<file path="config.mk">
export PLATFORM = asap7
export DESIGN_NAME = mips_multicycle_control_flat
export DESIGN_NICKNAME = d
export VERILOG_FILES = /design/src/rtl/mips_multicycle_control_if.sv /design/src/rtl/mips_multicycle_control.sv /design/src/flat_wrapper.sv
export SDC_FILE = /design/constraint.sdc
export NUM_CORES = 1
export LEC_CHECK = 0
export BUFFER_PORTS_ARGS = -buffer_cell BUFx2_ASAP7_75t_R
export CAP_MARGIN = 40
export CORE_MARGIN = 1
export CORE_UTILIZATION = 50
export CORNER = BC
export CTS_CLUSTER_SIZE = 16
export DETAILED_ROUTE_END_ITERATION = 10
export GPL_TIMING_DRIVEN = 1
export PLACE_DENSITY = 0.81
export SLEW_MARGIN = 25
export SYNTH_ARGS = -nofsm -noshare
export SYNTH_HDL_FRONTEND = slang
export SYNTH_SLANG_ARGS = --single-unit
</file>
<file path="constraint.sdc">
# times in ps, capacitances in fF
create_clock -name clock -period 348 [get_ports clock]
set_input_delay 17.4 -clock clock [delete_from_list [all_inputs] [get_ports clock]]
set_output_delay 17.4 -clock clock [all_outputs]
set_load 0.5 [all_outputs]
</file>
<file path="src/rtl/mips_multicycle_control_if.sv">
// Control/datapath bundle for the multicycle MIPS control unit.
// master = control unit, slave = datapath side (drives opcode and mem_ready).
interface mips_multicycle_control_if #(
  parameter int CNT_W = 32
);
  logic [5:0]       opcode;
  logic             mem_ready;
  logic [1:0]       ALUOp;
  logic [1:0]       ALUSrcB;
  logic [1:0]       PCSource;
  logic             RegDst;
  logic             MemtoReg;
  logic             MemRead;
  logic             MemWrite;
  logic             IorD;
  logic             RegWrite;
  logic             IRWrite;
  logic             PCWrite;
  logic             PCWriteCond;
  logic             ALUSrcA;
  logic [3:0]       state;
  logic [CNT_W-1:0] instr_count;
  logic             trap;
  logic             mem_error;

  modport master (
    input  opcode, mem_ready,
    output ALUOp, ALUSrcB, PCSource, RegDst, MemtoReg, MemRead, MemWrite, IorD,
           RegWrite, IRWrite, PCWrite, PCWriteCond, ALUSrcA,
           state, instr_count, trap, mem_error
  );

  modport slave (
    output opcode, mem_ready,
    input  ALUOp, ALUSrcB, PCSource, RegDst, MemtoReg, MemRead, MemWrite, IorD,
           RegWrite, IRWrite, PCWrite, PCWriteCond, ALUSrcA,
           state, instr_count, trap, mem_error
  );
endinterface

</file>
<file path="src/rtl/mips_multicycle_control.sv">
// Multicycle MIPS control FSM with mem_ready wait states, memory timeout,
// illegal-opcode trap and a retired-instruction counter.
module mips_multicycle_control #(
  parameter int MEM_TIMEOUT = 15,
  parameter int CNT_W       = 32,
  parameter int EN_ADDI     = 1
) (
  input  logic                       clock,
  input  logic                       reset_n,
  mips_multicycle_control_if.master  bus
);

  typedef enum logic [3:0] {
    FETCH  = 4'd0,
    DECODE = 4'd1,
    MEMADR = 4'd2,
    MEMRD  = 4'd3,
    MEMWB  = 4'd4,
    MEMWR  = 4'd5,
    EXEC   = 4'd6,
    ALUWB  = 4'd7,
    BRANCH = 4'd8,
    JUMP   = 4'd9,
    ADDIEX = 4'd10,
    ADDIWB = 4'd11,
    TRAP   = 4'd12
  } state_t;

  localparam logic [5:0] OP_R    = 6'b000000;
  localparam logic [5:0] OP_LW   = 6'b100011;
  localparam logic [5:0] OP_SW   = 6'b101011;
  localparam logic [5:0] OP_BEQ  = 6'b000100;
  localparam logic [5:0] OP_J    = 6'b000010;
  localparam logic [5:0] OP_ADDI = 6'b001000;

  // Stall counter only needs to reach MEM_TIMEOUT; it saturates beyond that.
  localparam int                 WCNT_W    = (MEM_TIMEOUT < 1) ? 1 : $clog2(MEM_TIMEOUT + 1);
  localparam logic [WCNT_W-1:0]  W_TIMEOUT = WCNT_W'(MEM_TIMEOUT);
  localparam logic [WCNT_W-1:0]  W_MAX     = {WCNT_W{1'b1}};

  state_t             r_state;
  state_t             w_next_base;
  state_t             w_next;
  state_t             w_dec_state;
  logic [WCNT_W-1:0]  r_wcnt;
  logic [CNT_W-1:0]   r_instr_count;
  logic               r_mem_error;
  logic               w_wait;
  logic               w_timeout;
  logic               w_retire;

  always_comb begin
    w_next_base = r_state;
    case (r_state)
      FETCH:  w_next_base = bus.mem_ready ? DECODE : FETCH;
      DECODE: begin
        case (bus.opcode)
          OP_LW, OP_SW: w_next_base = MEMADR;
          OP_R:         w_next_base = EXEC;
          OP_BEQ:       w_next_base = BRANCH;
          OP_J:         w_next_base = JUMP;
          OP_ADDI:      w_next_base = (EN_ADDI != 0) ? ADDIEX : TRAP;
          default:      w_next_base = TRAP;
        endcase
      end
      MEMADR: begin
        case (bus.opcode)
          OP_LW:   w_next_base = MEMRD;
          OP_SW:   w_next_base = MEMWR;
          default: w_next_base = TRAP;
        endcase
      end
      MEMRD:  w_next_base = bus.mem_ready ? MEMWB : MEMRD;
      MEMWR:  w_next_base = bus.mem_ready ? FETCH : MEMWR;
      EXEC:   w_next_base = ALUWB;
      ADDIEX: w_next_base = ADDIWB;
      MEMWB, ALUWB, BRANCH, JUMP, ADDIWB: w_next_base = FETCH;
      TRAP:   w_next_base = TRAP;
      default: w_next_base = TRAP;
    endcase

    w_wait    = (r_state == FETCH) || (r_state == MEMRD) || (r_state == MEMWR);
    w_timeout = (MEM_TIMEOUT > 0) && w_wait && !bus.mem_ready && (r_wcnt == W_TIMEOUT);
    w_next    = w_timeout ? TRAP : w_next_base;
    // FETCH only re-enters itself by stalling, so any arrival there retires.
    w_retire  = (w_next == FETCH) && (r_state != FETCH);
  end

  always_ff @(posedge clock or negedge reset_n) begin
    if (!reset_n) begin
      r_state       <= FETCH;
      r_wcnt        <= {WCNT_W{1'b0}};
      r_instr_count <= {CNT_W{1'b0}};
      r_mem_error   <= 1'b0;
    end else begin
      r_state <= w_next;
      if (w_next != r_state) begin
        r_wcnt <= {WCNT_W{1'b0}};
      end else if (w_wait && !bus.mem_ready && (r_wcnt != W_MAX)) begin
        r_wcnt <= r_wcnt + WCNT_W'(1);
      end else begin
        r_wcnt <= r_wcnt;
      end
      if (w_retire) begin
        r_instr_count <= r_instr_count + CNT_W'(1);
      end else begin
        r_instr_count <= r_instr_count;
      end
      if (w_timeout) begin
        r_mem_error <= 1'b1;
      end else begin
        r_mem_error <= r_mem_error;
      end
    end
  end

  // Decoding TRAP while reset_n is low forces every control to 0 immediately.
  always_comb begin
    w_dec_state     = reset_n ? r_state : TRAP;
    bus.ALUOp       = 2'b00;
    bus.ALUSrcB     = 2'b00;
    bus.PCSource    = 2'b00;
    bus.RegDst      = 1'b0;
    bus.MemtoReg    = 1'b0;
    bus.MemRead     = 1'b0;
    bus.MemWrite    = 1'b0;
    bus.IorD        = 1'b0;
    bus.RegWrite    = 1'b0;
    bus.IRWrite     = 1'b0;
    bus.PCWrite     = 1'b0;
    bus.PCWriteCond = 1'b0;
    bus.ALUSrcA     = 1'b0;
    case (w_dec_state)
      FETCH: begin
        bus.MemRead = 1'b1;
        bus.ALUSrcB = 2'b01;
        bus.IRWrite = bus.mem_ready;
        bus.PCWrite = bus.mem_ready;
      end
      DECODE: bus.ALUSrcB = 2'b11;
      MEMADR, ADDIEX: begin
        bus.ALUSrcA = 1'b1;
        bus.ALUSrcB = 2'b10;
      end
      MEMRD: begin
        bus.MemRead = 1'b1;
        bus.IorD    = 1'b1;
      end
      MEMWB: begin
        bus.MemtoReg = 1'b1;
        bus.RegWrite = 1'b1;
      end
      MEMWR: begin
        bus.MemWrite = 1'b1;
        bus.IorD     = 1'b1;
      end
      EXEC: begin
        bus.ALUSrcA = 1'b1;
        bus.ALUOp   = 2'b10;
      end
      ALUWB: begin
        bus.RegDst   = 1'b1;
        bus.RegWrite = 1'b1;
      end
      BRANCH: begin
        bus.ALUSrcA     = 1'b1;
        bus.ALUOp       = 2'b01;
        bus.PCWriteCond = 1'b1;
        bus.PCSource    = 2'b01;
      end
      JUMP: begin
        bus.PCWrite  = 1'b1;
        bus.PCSource = 2'b10;
      end
      ADDIWB: bus.RegWrite = 1'b1;
      TRAP:   bus.RegWrite = 1'b0;
      default: bus.RegWrite = 1'b0;
    endcase
  end

  assign bus.state       = r_state;
  assign bus.trap        = (r_state == TRAP);
  assign bus.instr_count = r_instr_count;
  assign bus.mem_error   = r_mem_error;

endmodule

</file>
<file path="src/flat_wrapper.sv">
// flat-port wrapper written by rule: the top's interface ports become plain ports
module mips_multicycle_control_flat 
#(
  parameter int MEM_TIMEOUT = 15,
  parameter int CNT_W       = 32,
  parameter int EN_ADDI     = 1
)
  (clock, reset_n, bus_opcode, bus_mem_ready, bus_ALUOp, bus_ALUSrcB, bus_PCSource, bus_RegDst, bus_MemtoReg, bus_MemRead, bus_MemWrite, bus_IorD, bus_RegWrite, bus_IRWrite, bus_PCWrite, bus_PCWriteCond, bus_ALUSrcA, bus_state, bus_instr_count, bus_trap, bus_mem_error);
  mips_multicycle_control_if #(.CNT_W(CNT_W)) bus_i ();
  input  logic clock;
  input  logic reset_n;
  input wire logic [$bits(bus_i.opcode)-1:0] bus_opcode;
  input wire logic [$bits(bus_i.mem_ready)-1:0] bus_mem_ready;
  output wire logic [$bits(bus_i.ALUOp)-1:0] bus_ALUOp;
  output wire logic [$bits(bus_i.ALUSrcB)-1:0] bus_ALUSrcB;
  output wire logic [$bits(bus_i.PCSource)-1:0] bus_PCSource;
  output wire logic [$bits(bus_i.RegDst)-1:0] bus_RegDst;
  output wire logic [$bits(bus_i.MemtoReg)-1:0] bus_MemtoReg;
  output wire logic [$bits(bus_i.MemRead)-1:0] bus_MemRead;
  output wire logic [$bits(bus_i.MemWrite)-1:0] bus_MemWrite;
  output wire logic [$bits(bus_i.IorD)-1:0] bus_IorD;
  output wire logic [$bits(bus_i.RegWrite)-1:0] bus_RegWrite;
  output wire logic [$bits(bus_i.IRWrite)-1:0] bus_IRWrite;
  output wire logic [$bits(bus_i.PCWrite)-1:0] bus_PCWrite;
  output wire logic [$bits(bus_i.PCWriteCond)-1:0] bus_PCWriteCond;
  output wire logic [$bits(bus_i.ALUSrcA)-1:0] bus_ALUSrcA;
  output wire logic [$bits(bus_i.state)-1:0] bus_state;
  output wire logic [$bits(bus_i.instr_count)-1:0] bus_instr_count;
  output wire logic [$bits(bus_i.trap)-1:0] bus_trap;
  output wire logic [$bits(bus_i.mem_error)-1:0] bus_mem_error;
  assign bus_i.opcode = bus_opcode;
  assign bus_i.mem_ready = bus_mem_ready;
  assign bus_ALUOp = bus_i.ALUOp;
  assign bus_ALUSrcB = bus_i.ALUSrcB;
  assign bus_PCSource = bus_i.PCSource;
  assign bus_RegDst = bus_i.RegDst;
  assign bus_MemtoReg = bus_i.MemtoReg;
  assign bus_MemRead = bus_i.MemRead;
  assign bus_MemWrite = bus_i.MemWrite;
  assign bus_IorD = bus_i.IorD;
  assign bus_RegWrite = bus_i.RegWrite;
  assign bus_IRWrite = bus_i.IRWrite;
  assign bus_PCWrite = bus_i.PCWrite;
  assign bus_PCWriteCond = bus_i.PCWriteCond;
  assign bus_ALUSrcA = bus_i.ALUSrcA;
  assign bus_state = bus_i.state;
  assign bus_instr_count = bus_i.instr_count;
  assign bus_trap = bus_i.trap;
  assign bus_mem_error = bus_i.mem_error;
  mips_multicycle_control #(.MEM_TIMEOUT(MEM_TIMEOUT), .CNT_W(CNT_W), .EN_ADDI(EN_ADDI)) u_core (.clock(clock), .reset_n(reset_n), .bus(bus_i));
endmodule
</file>
==> results of run 1 <==
==> routing by layer <==
metal	share of wire, %	GRT usage [%]	vias to the layer above
M7	0	0	-
M6	0	0	0
M5	5.9	3.09	0
M4	11	2.47	46
M3	49	15.5	202
M2	35	17.0	1499
M1	-	-	1022
==> kinds of logic after synthesis <==
logic type | count (synthesis) | share of synthesized area (%)
AND/OR/NAND/NOR | 97 | 24.6
buffers and inverters | 59 | 9.65
flip-flops | 41 | 40.7
XOR/XNOR | 37 | 16.2
AO/OA/AOI/OAI | 28 | 8.81
other | 1 | 0.114
==> cell type report <==
class / count / area share, %
multi-input cells: 162 / 41.4
clock inverters: 1 / 0.160
flip-flops and latches: 41 / 34.0
inverters: 39 / 4.02
well taps: 64 / 4.08
clock buffers: 6 / 1.31
tie cells: 41 / 3.92
repair buffers: 68 / 11.0
==> worst min-delay path by stage <==
stage	cells past startpoint	slack (ps)	endpoint	start
floorplan	0	0.5	u_core.bus.instr_count[0]$_DFFE_PN0P_	reset_n
global placement	1	38	u_core.bus.mem_error$_DFFE_PN0P_	u_core.bus.mem_error$_DFFE_PN0P_
detailed placement	1	38	u_core.bus.mem_error$_DFFE_PN0P_	u_core.bus.mem_error$_DFFE_PN0P_
CTS	1	9	u_core.bus.instr_count[13]$_DFFE_PN0P_	reset_n
global route	1	11	u_core.bus.instr_count[16]$_DFFE_PN0P_	reset_n
finish	1	8	u_core.r_wcnt[1]$_DFFE_PN0P_	reset_n
==> report_power, final <==
| group | switching (mW) | leakage (nW) | total (mW) | internal, mW |
|---|---|---|---|---|
| clock | 0.0576 | 0.495 | 0.0982 | 0.0406 |
| sequential | 0.0386 | 4.37 | 0.203 | 0.164 |
| combinational | 0.174 | 18.9 | 0.339 | 0.165 |
==> metrics by stage <==
step                      utilization (%)  setup WS [ps]
final                                60.8           37.4
after global routing                 60.8           31.7
after CTS                            60.8           42.6
after detailed placement             59.9           47.7
after global placement               59.9           49.8
after floorplan                         -           63.1
==> registers in the layout (all words and copies together), names as in the netlist <==
register,flops
u_core.bus.instr_count,32
u_core.bus.mem_error,1
u_core.bus.state,4
u_core.r_wcnt,4
==> cell usage after synthesis (all sizes together) (2+ instances only) <==
master     count
AND2           5
AND3           8
AND4          15
AO21           5
AO221          2
AOI21          3
BUF           20
DFFASRHQN     41
INV           39
NAND2          6
NOR2           4
OA21           7
OA211          3
OA31           2
OAI21          3
OR2            8
OR3           20
OR4           19
OR5           10
XNOR2         34
XOR2           3
==> results.py, run 1 <==
metrics = {
    "sta": {
        "setup_viol": 0,
        "clock.fmax_ghz": 3.22,
        "holdWs_ps": 8.49,
        "fin_crit_sh_pct": 89.3,
        "hold_viol_final": 0,
        "clock-skew-final_ps": 4.56,
        "report.final.slew_viol_count": 0,
        "finalCriticalPeriod_ps": 311,
        "slew_headroom_pct": 48.5,
        "fin_setup_tns_ps": 0,
        "worst-slew-pin-transition_ps": 165,
        "rsz0062_at_grt": "false",
    },
    "critical_path": {
        "required_ps": 373,
        "cpPeakStageDelay_ps": 74,
        "critical_path_buf_inv_count": 2,
        "ff2ff_path_depth": 8,
        "reg2reg_from": "u_core.bus.state[2]$_DFF_PN0_",
        "crit_fanout": 32,
        "crit_arrival_ps": 335,
        "path_common_cell": "OR5x1",
        "endpoint": "u_core.bus.instr_count[18]$_DFFE_PN0P_",
        "startpoint_type": "flip-flop",
        "crit_chain": "BUFx3, AND4x1, OA21x2, OR5x1, OR5x1, BUFx3, OR5x1, XNOR2x1",
        "end_kind": "flip-flop",
        "r2r_slack_ps": 37,
        "timing.rr.end": "u_core.bus.instr_count[18]$_DFFE_PN0P_",
        "path_delay_family": "simple AND/OR/NAND/NOR gates",
        "cp-startpoint": "u_core.bus.state[2]$_DFF_PN0_",
        "worstSetupPathType": "flip-flop to flip-flop",
        "cp.depth": 8,
        "critPathSlowestCell": "DFFASRHQNx1",
    },
    "drt": {
        "wire_per_inst_um": 1.65,
        "wl_m2_um": 243,
        "viasPerCell": 6.56,
        "drc": 0,
        "wl_m3_um": 339,
        "drt_iter0_drc": 78,
        "wl_um": 698,
        "m4_length_um": 74,
        "dr.pass1.iters": 4,
        "postRouteAntennaNets": 0,
        "vias": 2769,
    },
    "die": {
        "pin_count": 63,
        "num_rows": 32,
        "die_y_um": 10.7,
        "start_util_pct": 50.9,
        "dieArea_um2": 115,
        "coreArea_um2": 75.1,
        "die_w_um": 10.7,
    },
    "finish": {
        "layout.nets": 367,
        "fillers": 408,
        "area_growth_syn_to_layout_pct": 19.6,
        "fin_area_um2": 45.7,
        "layout-drive-gt1-share_pct": 35.2,
        "most-common-layout-cells": "67 x BUFx2, 41 x DFFASRHQNx1, 41 x TIEHIx1, 35 x INVx1, 20 x OR3x1",
        "diodes": 0,
        "final_cells": 422,
        "register_area_um2": 15.5,
        "final_common_cell": "BUFx2",
        "multiInputGateArea_um2": 18.9,
    },
    "clock_network": {
        "post_cts_resized": 0,
        "tritoncts": "built",
        "htreeDepth": 2,
        "cts-hold-fix-buffers": 0,
        "post-cts-setup-buffers": 0,
        "clk_latency_ps": 39,
        "cts.sink_count": 41,
        "cts_buffers": 5,
        "clock-root-buffer": "BUFx2",
        "clk_pin_slew_worst_paths_ps": 28,
        "cts_buffer_depth": 2,
    },
    "pwr": {
        "max-vdd-ir-drop_mv": 5.02,
        "power_density_mw_per_mm2": 14000,
        "p_leak_nw": 23.8,
        "total_power_mw": 0.640,
    },
    "run_status": {
        "status": "finished clean",
    },
    "place": {
        "place_area_um2": 45.0,
        "dp.cells": 415,
        "globalplace.congestion": 0.535,
        "port_buffers": 62,
        "hpwl_um": 524,
    },
    "flow_run": {
        "maxCapViolCount": 0,
    },
    "yosys": {
        "synth-main-ff-cell": "DFFASRHQNx1",
        "synthArstFlopShare_pct": 100,
        "ys_ff_latch": 41,
        "syn_area_um2": 38.2,
        "synth_area_leader_cell": "DFFASRHQNx1",
        "ys_types": 34,
        "ys_warn_count": 1,
        "syn_inst": 263,
        "ys_top_cells_by_area": "DFFASRHQNx1 41%, XNOR2x1 7.8%, XNOR2x2 7.1%",
        "ys_seq_area_share_pct": 40.7,
        "syn_avg_cell_area_um2": 0.145,
        "synth_top_area_share_pct": 40.7,
    },
    "global_route": {
        "grt_pass1_vias": 2671,
        "grt_pass1_wl_um": 1180,
        "grt_max_degree": 55,
        "grt_overflow": 0,
        "grtUsageTotal_pct": 7.74,
    },
    "min_path": {
        "hold_class": "primary input to asynchronous set/reset pin",
    },
}
Note: power is estimated with default switching activity, not from simulation.
==> inputs of run 2 (changes only) <==
--- a/config.mk
+++ b/config.mk
@@ -8,12 +8,12 @@
 export BUFFER_PORTS_ARGS = -buffer_cell BUFx2_ASAP7_75t_R
 export CAP_MARGIN = 40
 export CORE_MARGIN = 1
-export CORE_UTILIZATION = 50
+export CORE_UTILIZATION = 55
 export CORNER = BC
 export CTS_CLUSTER_SIZE = 16
 export DETAILED_ROUTE_END_ITERATION = 10
 export GPL_TIMING_DRIVEN = 1
-export PLACE_DENSITY = 0.81
+export PLACE_DENSITY = 0.87
 export SLEW_MARGIN = 25
 export SYNTH_ARGS = -nofsm -noshare
 export SYNTH_HDL_FRONTEND = slang
==> run 2 against run 1 <==
Against the previous run:
- the run now ends with hold timing unresolved
- cell count is 0.71% lower
- via count is 1.3% higher
- non-clock buffer count did not move
- sequential power barely moved
- flip-flop and latch count unchanged
- setup slack got worse by 3.7 ps
- die area shrank 7.4%
- global-route usage up 0.40 points
- fmax is 1.2% lower
- utilization up 7.3 points
- critical endpoint is now u_core.bus.instr_count[5]$_DFFE_PN0P_
- largest cell class unchanged
- highest routed layer unchanged
==> results.py, run 2 (same netlist as run 1, synthesis figures left out) <==
metrics = {
    "critical_path": {
        "crit_arrival_ps": 341,
        "crit_fanout": 32,
        "timing.rr.end": "u_core.bus.instr_count[5]$_DFFE_PN0P_",
        "reg2reg_from": "u_core.bus.state[0]$_DFF_PN0_",
        "worstSetupPathType": "flip-flop to flip-flop",
        "startpoint_type": "flip-flop",
        "r2r_slack_ps": 34,
        "required_ps": 375,
        "end_kind": "flip-flop",
        "ff2ff_path_depth": 8,
    },
    "sta": {
        "fin_crit_sh_pct": 90.3,
        "finalCriticalPeriod_ps": 314,
        "report.final.slew_viol_count": 0,
        "setup_viol": 0,
        "clock.fmax_ghz": 3.18,
        "slew_headroom_pct": 37.5,
        "clock-skew-final_ps": 5.16,
        "fin_setup_tns_ps": 0,
        "rsz0062_at_grt": "false",
        "holdWs_ps": -8.24,
        "hold_viol_final": 6,
        "worst-slew-pin-transition_ps": 200,
    },
    "clock_network": {
        "clock-root-buffer": "BUFx2",
        "tritoncts": "built",
        "cts_buffer_depth": 2,
        "cts_buffers": 5,
        "clk_pin_slew_worst_paths_ps": 32,
        "cts.sink_count": 41,
        "cts-hold-fix-buffers": 0,
        "post_cts_resized": 0,
        "clk_latency_ps": 41,
        "post-cts-setup-buffers": 0,
        "htreeDepth": 2,
    },
    "finish": {
        "most-common-layout-cells": "67 x BUFx2, 41 x DFFASRHQNx1, 41 x TIEHIx1, 35 x INVx1, 20 x OR3x1",
        "postLayoutCoreUtil_pct": 68.1,
        "diodes": 0,
        "final_common_cell": "BUFx2",
        "largest_reg_flops": 32,
        "area_growth_syn_to_layout_pct": 19.3,
        "layout-drive-gt1-share_pct": 35.4,
        "layout.nets": 367,
    },
    "die": {
        "num_rows": 30,
        "start_util_pct": 57.1,
        "coreArea_um2": 66.9,
        "die_w_um": 10.3,
        "die_y_um": 10.3,
        "pin_count": 63,
        "dieArea_um2": 107,
    },
    "drt": {
        "viasPerCell": 6.69,
        "top_layer": "M5",
        "wl_m3_um": 367,
        "dr.pass1.iters": 2,
        "drc": 0,
        "m4_length_um": 67,
        "wire_per_inst_um": 1.68,
        "drt_iter0_drc": 119,
        "vias": 2804,
        "wl_um": 703,
        "postRouteAntennaNets": 0,
        "wl_m2_um": 241,
    },
    "place": {
        "port_buffers": 62,
        "globalplace.congestion": 0.531,
        "hpwl_um": 535,
    },
    "run_status": {
        "status": "finished, violations left",
        "violations": "hold timing",
    },
    "pwr": {
        "power_density_mw_per_mm2": 14100,
        "p_leak_nw": 23.8,
        "max-vdd-ir-drop_mv": 4.67,
    },
    "flow_run": {
        "maxCapViolCount": 0,
    },
    "global_route": {
        "grt_max_degree": 55,
        "grt_pass1_wl_um": 1170,
        "grt_pass1_vias": 2571,
        "grt_overflow": 0,
        "grtUsageTotal_pct": 8.14,
    },
    "min_path": {
        "hold_class": "primary input to asynchronous set/reset pin",
    },
}
run 2: power by group:
| group | total [mW] | internal, mW | switching, mW | leakage [nW] |
|---|---|---|---|---|
| Sequential | 0.205 | 0.164 | 0.0407 | 4.37 |
| Clock | 0.0984 | 0.0361 | 0.0623 | 0.484 |
| Combinational | 0.339 | 0.165 | 0.174 | 18.9 |
| Total | 0.643 | 0.366 | 0.277 | 23.8 |
run 2: worst max path at each step:
| stage | start | endpoint | slack (ps) | cells past startpoint |
|---|---|---|---|---|
| after floorplan | u_core.bus.instr_count[4]$_DFFE_PN0P_ | u_core.bus.instr_count[29]$_DFFE_PN0P_ | 63 | 8 |
| after global placement | u_core.bus.state[0]$_DFF_PN0_ | u_core.bus.instr_count[11]$_DFFE_PN0P_ | 48 | 8 |
| after detailed placement | u_core.bus.state[0]$_DFF_PN0_ | u_core.bus.instr_count[7]$_DFFE_PN0P_ | 44 | 8 |
| after CTS | u_core.bus.state[0]$_DFF_PN0_ | u_core.bus.instr_count[5]$_DFFE_PN0P_ | 39 | 8 |
| after global routing | u_core.bus.state[0]$_DFF_PN0_ | u_core.bus.instr_count[5]$_DFFE_PN0P_ | 27 | 8 |
| final | u_core.bus.state[0]$_DFF_PN0_ | u_core.bus.instr_count[5]$_DFFE_PN0P_ | 34 | 8 |
run 2: layout make-up:
type                    instances  area [um2]
tie cells                      41        1.79
flip-flops and latches         41        15.5
inverters                      39        1.84
well taps                      60        1.75
repair buffers                 68        5.04
fillers                       347        21.3
clock buffers                   6       0.539
multi-input cells             162        18.9
clock inverters                 2       0.160
run 2: metrics by stage:
| stage | cells | hold slack [ps] | total power [mW] | setup slack [ps] | cell area (um2) |
|---|---|---|---|---|---|
| finish | 419 | -8.24 | 0.643 | 33.7 | 45.6 |
| floorplan | 303 | 0.497 | 0.505 | 63.1 | 40.0 |
| CTS | 419 | 7.26 | 0.643 | 39.3 | 45.6 |
| detailed placement | 411 | 37.9 | 0.548 | 43.6 | 44.9 |
| global route | 419 | 10.1 | 0.665 | 27.1 | 45.6 |
| global placement | 411 | 37.7 | 0.542 | 47.6 | 44.9 |
run 2: critical path, cell delays in order, from the launching register on:
cell,delay [ps]
DFFASRHQNx1,70
BUFx3,32
OR3x1,27
AO21x1,20
OA31x2,25
OR5x1,33
BUFx3,30
OR3x1,32
XNOR2x2,22
run 2: metal layers:
metal	GRT usage [%]	up-vias
M7	0	-
M6	0	0
M5	2.57	0
M4	2.13	44
M3	16.4	206
M2	18.5	1530
M1	-	1024
==> inputs of run 3 (changes only) <==
--- a/config.mk
+++ b/config.mk
@@ -7,13 +7,13 @@
 export LEC_CHECK = 0
 export BUFFER_PORTS_ARGS = -buffer_cell BUFx2_ASAP7_75t_R
 export CAP_MARGIN = 40
-export CORE_MARGIN = 1
+export CORE_MARGIN = 3
 export CORE_UTILIZATION = 55
 export CORNER = BC
 export CTS_CLUSTER_SIZE = 16
 export DETAILED_ROUTE_END_ITERATION = 10
 export GPL_TIMING_DRIVEN = 1
-export PLACE_DENSITY = 0.87
+export PLACE_DENSITY = 0.92
 export SLEW_MARGIN = 25
 export SYNTH_ARGS = -nofsm -noshare
 export SYNTH_HDL_FRONTEND = slang
==> run 3 against run 2 <==
Against the previous run:
- the run now ends clean
- clock skew decreased by 0.42 ps
- die area is 92% higher
- global-route usage decreased by 3.1 points
- critical path depth unchanged
- design area about the same
- flip-flop and latch count unchanged
- largest cell class unchanged
==> results.py, run 3 (same netlist as run 1, synthesis figures left out) <==
metrics = {
    "drt": {
        "viasPerCell": 6.64,
        "vias": 2763,
        "postRouteAntennaNets": 0,
        "wl_m3_um": 439,
        "wire_per_inst_um": 2.05,
        "dr.pass1.iters": 3,
        "wl_m2_um": 266,
        "drc": 0,
        "m4_length_um": 99,
        "drt_iter0_drc": 55,
        "top_layer": "M5",
        "wl_um": 854,
    },
    "critical_path": {
        "reg2reg_from": "u_core.bus.state[1]$_DFF_PN0_",
        "critPathSlowestCell": "DFFASRHQNx1",
        "cpPeakStageDelay_ps": 74,
        "path_common_cell": "OR5x1",
        "worstSetupPathType": "flip-flop to flip-flop",
        "ff2ff_path_depth": 8,
        "crit_fanout": 32,
        "r2r_slack_ps": 28,
        "end_kind": "flip-flop",
        "crit_chain": "INVx2, AND4x1, OA21x2, OR5x1, OR5x1, BUFx3, OR3x1, XNOR2x2",
        "critical_path_buf_inv_count": 2,
        "path_delay_family": "simple AND/OR/NAND/NOR gates",
        "crit_arrival_ps": 347,
        "timing.rr.end": "u_core.bus.instr_count[5]$_DFFE_PN0P_",
        "startpoint_type": "flip-flop",
        "required_ps": 376,
    },
    "pwr": {
        "p_leak_nw": 23.9,
        "max-vdd-ir-drop_mv": 5.87,
        "power_density_mw_per_mm2": 14200,
    },
    "clock_network": {
        "clk_pin_slew_worst_paths_ps": 26,
        "cts.sink_count": 41,
        "clk_latency_ps": 41,
        "post-cts-setup-buffers": 0,
        "clock-root-buffer": "BUFx2",
        "cts_buffers": 5,
        "cts-hold-fix-buffers": 0,
        "cts_buffer_depth": 2,
        "tritoncts": "built",
        "htreeDepth": 2,
        "post_cts_resized": 0,
    },
    "finish": {
        "area_growth_syn_to_layout_pct": 19.3,
        "final_common_cell": "BUFx2",
        "layout.nets": 367,
        "fin_area_um2": 45.6,
        "diodes": 0,
        "largest_reg_flops": 32,
        "most-common-layout-cells": "67 x BUFx2, 41 x DFFASRHQNx1, 41 x TIEHIx1, 35 x INVx1, 20 x OR3x1",
        "layout-drive-gt1-share_pct": 35.2,
    },
    "die": {
        "die_y_um": 14.3,
        "dieArea_um2": 205,
        "start_util_pct": 59.1,
        "num_rows": 29,
        "coreArea_um2": 64.7,
        "die_w_um": 14.3,
        "pin_count": 63,
    },
    "run_status": {
        "status": "finished clean",
    },
    "global_route": {
        "grt_max_degree": 55,
        "grt_overflow": 0,
        "grt_pass1_vias": 2562,
        "grtUsageTotal_pct": 5.02,
        "grt_pass1_wl_um": 1360,
    },
    "sta": {
        "slew_headroom_pct": 47.1,
        "finalCriticalPeriod_ps": 320,
        "fin_setup_tns_ps": 0,
        "clock.fmax_ghz": 3.13,
        "setup_viol": 0,
        "rsz0062_at_grt": "false",
        "worst-slew-pin-transition_ps": 169,
        "clock-skew-final_ps": 4.73,
        "fin_crit_sh_pct": 91.8,
        "hold_viol_final": 0,
        "report.final.slew_viol_count": 0,
    },
    "place": {
        "port_buffers": 62,
        "globalplace.congestion": 0.545,
        "place_area_um2": 44.9,
        "hpwl_um": 683,
    },
    "flow_run": {
        "maxCapViolCount": 0,
    },
    "min_path": {
        "hold_class": "primary input to asynchronous set/reset pin",
    },
}
-- run 3: changes by cell type in the layout (fill, tap and decap cells not counted) --
cell / before / now
BUFx12: 0 / 1
BUFx3: 6 / 5
BUFx6f: 0 / 1
BUFx8: 1 / 0
INVx4: 1 / 0
-- run 3: per-layer routing --
metal	up-vias	global-route usage [%]
M7	-	0
M6	0	0
M5	0	2.16
M4	43	2.36
M3	198	10.4
M2	1495	9.51
M1	1027	-
-- run 3: worst max path at each step --
| stage | cells after the start | slack (ps) | end | startpoint |
|---|---|---|---|---|
| after detailed placement | 8 | 43 | u_core.bus.instr_count[24]$_DFFE_PN0P_ | u_core.bus.state[1]$_DFF_PN0_ |
| after global placement | 8 | 44 | u_core.bus.instr_count[11]$_DFFE_PN0P_ | u_core.bus.state[3]$_DFF_PN0_ |
| after floorplan | 8 | 63 | u_core.bus.instr_count[29]$_DFFE_PN0P_ | u_core.bus.instr_count[4]$_DFFE_PN0P_ |
| after CTS | 8 | 40 | u_core.bus.instr_count[24]$_DFFE_PN0P_ | u_core.bus.state[1]$_DFF_PN0_ |
| final | 8 | 28 | u_core.bus.instr_count[5]$_DFFE_PN0P_ | u_core.bus.state[1]$_DFF_PN0_ |
| after global routing | 8 | 24 | u_core.bus.instr_count[5]$_DFFE_PN0P_ | u_core.bus.state[1]$_DFF_PN0_ |
-- run 3: metrics by stage --
| stage | hold WS (ps) | utilization, % | total power, mW | std cells | setup slack [ps] |
|---|---|---|---|---|---|
| after global routing | 3.26 | 70.5 | 0.675 | 416 | 23.9 |
| after global placement | 37.6 | 69.4 | 0.550 | 409 | 44.2 |
| after detailed placement | 37.8 | 69.4 | 0.554 | 409 | 43.4 |
| final | 0.677 | 70.5 | 0.648 | 416 | 28.5 |
| after CTS | 6.81 | 70.5 | 0.651 | 416 | 40.2 |
| after floorplan | 0.497 | - | 0.505 | 303 | 63.1 |
-- run 3: cell type report --
cell class | count | area [um2]
clock inverters | 1 | 0.0729
multi-input cells | 162 | 18.9
clock buffers | 6 | 0.598
inverters | 39 | 1.84
tie cells | 41 | 1.79
repair buffers | 68 | 5.10
flip-flops and latches | 41 | 15.5
well taps | 58 | 1.69
fillers | 324 | 19.1
-- run 3: report_power, final --
part / total [mW] / internal, mW / switching, mW
combinational: 0.344 / 0.167 / 0.177
sequential: 0.206 / 0.164 / 0.0414
clock: 0.0985 / 0.0405 / 0.0580
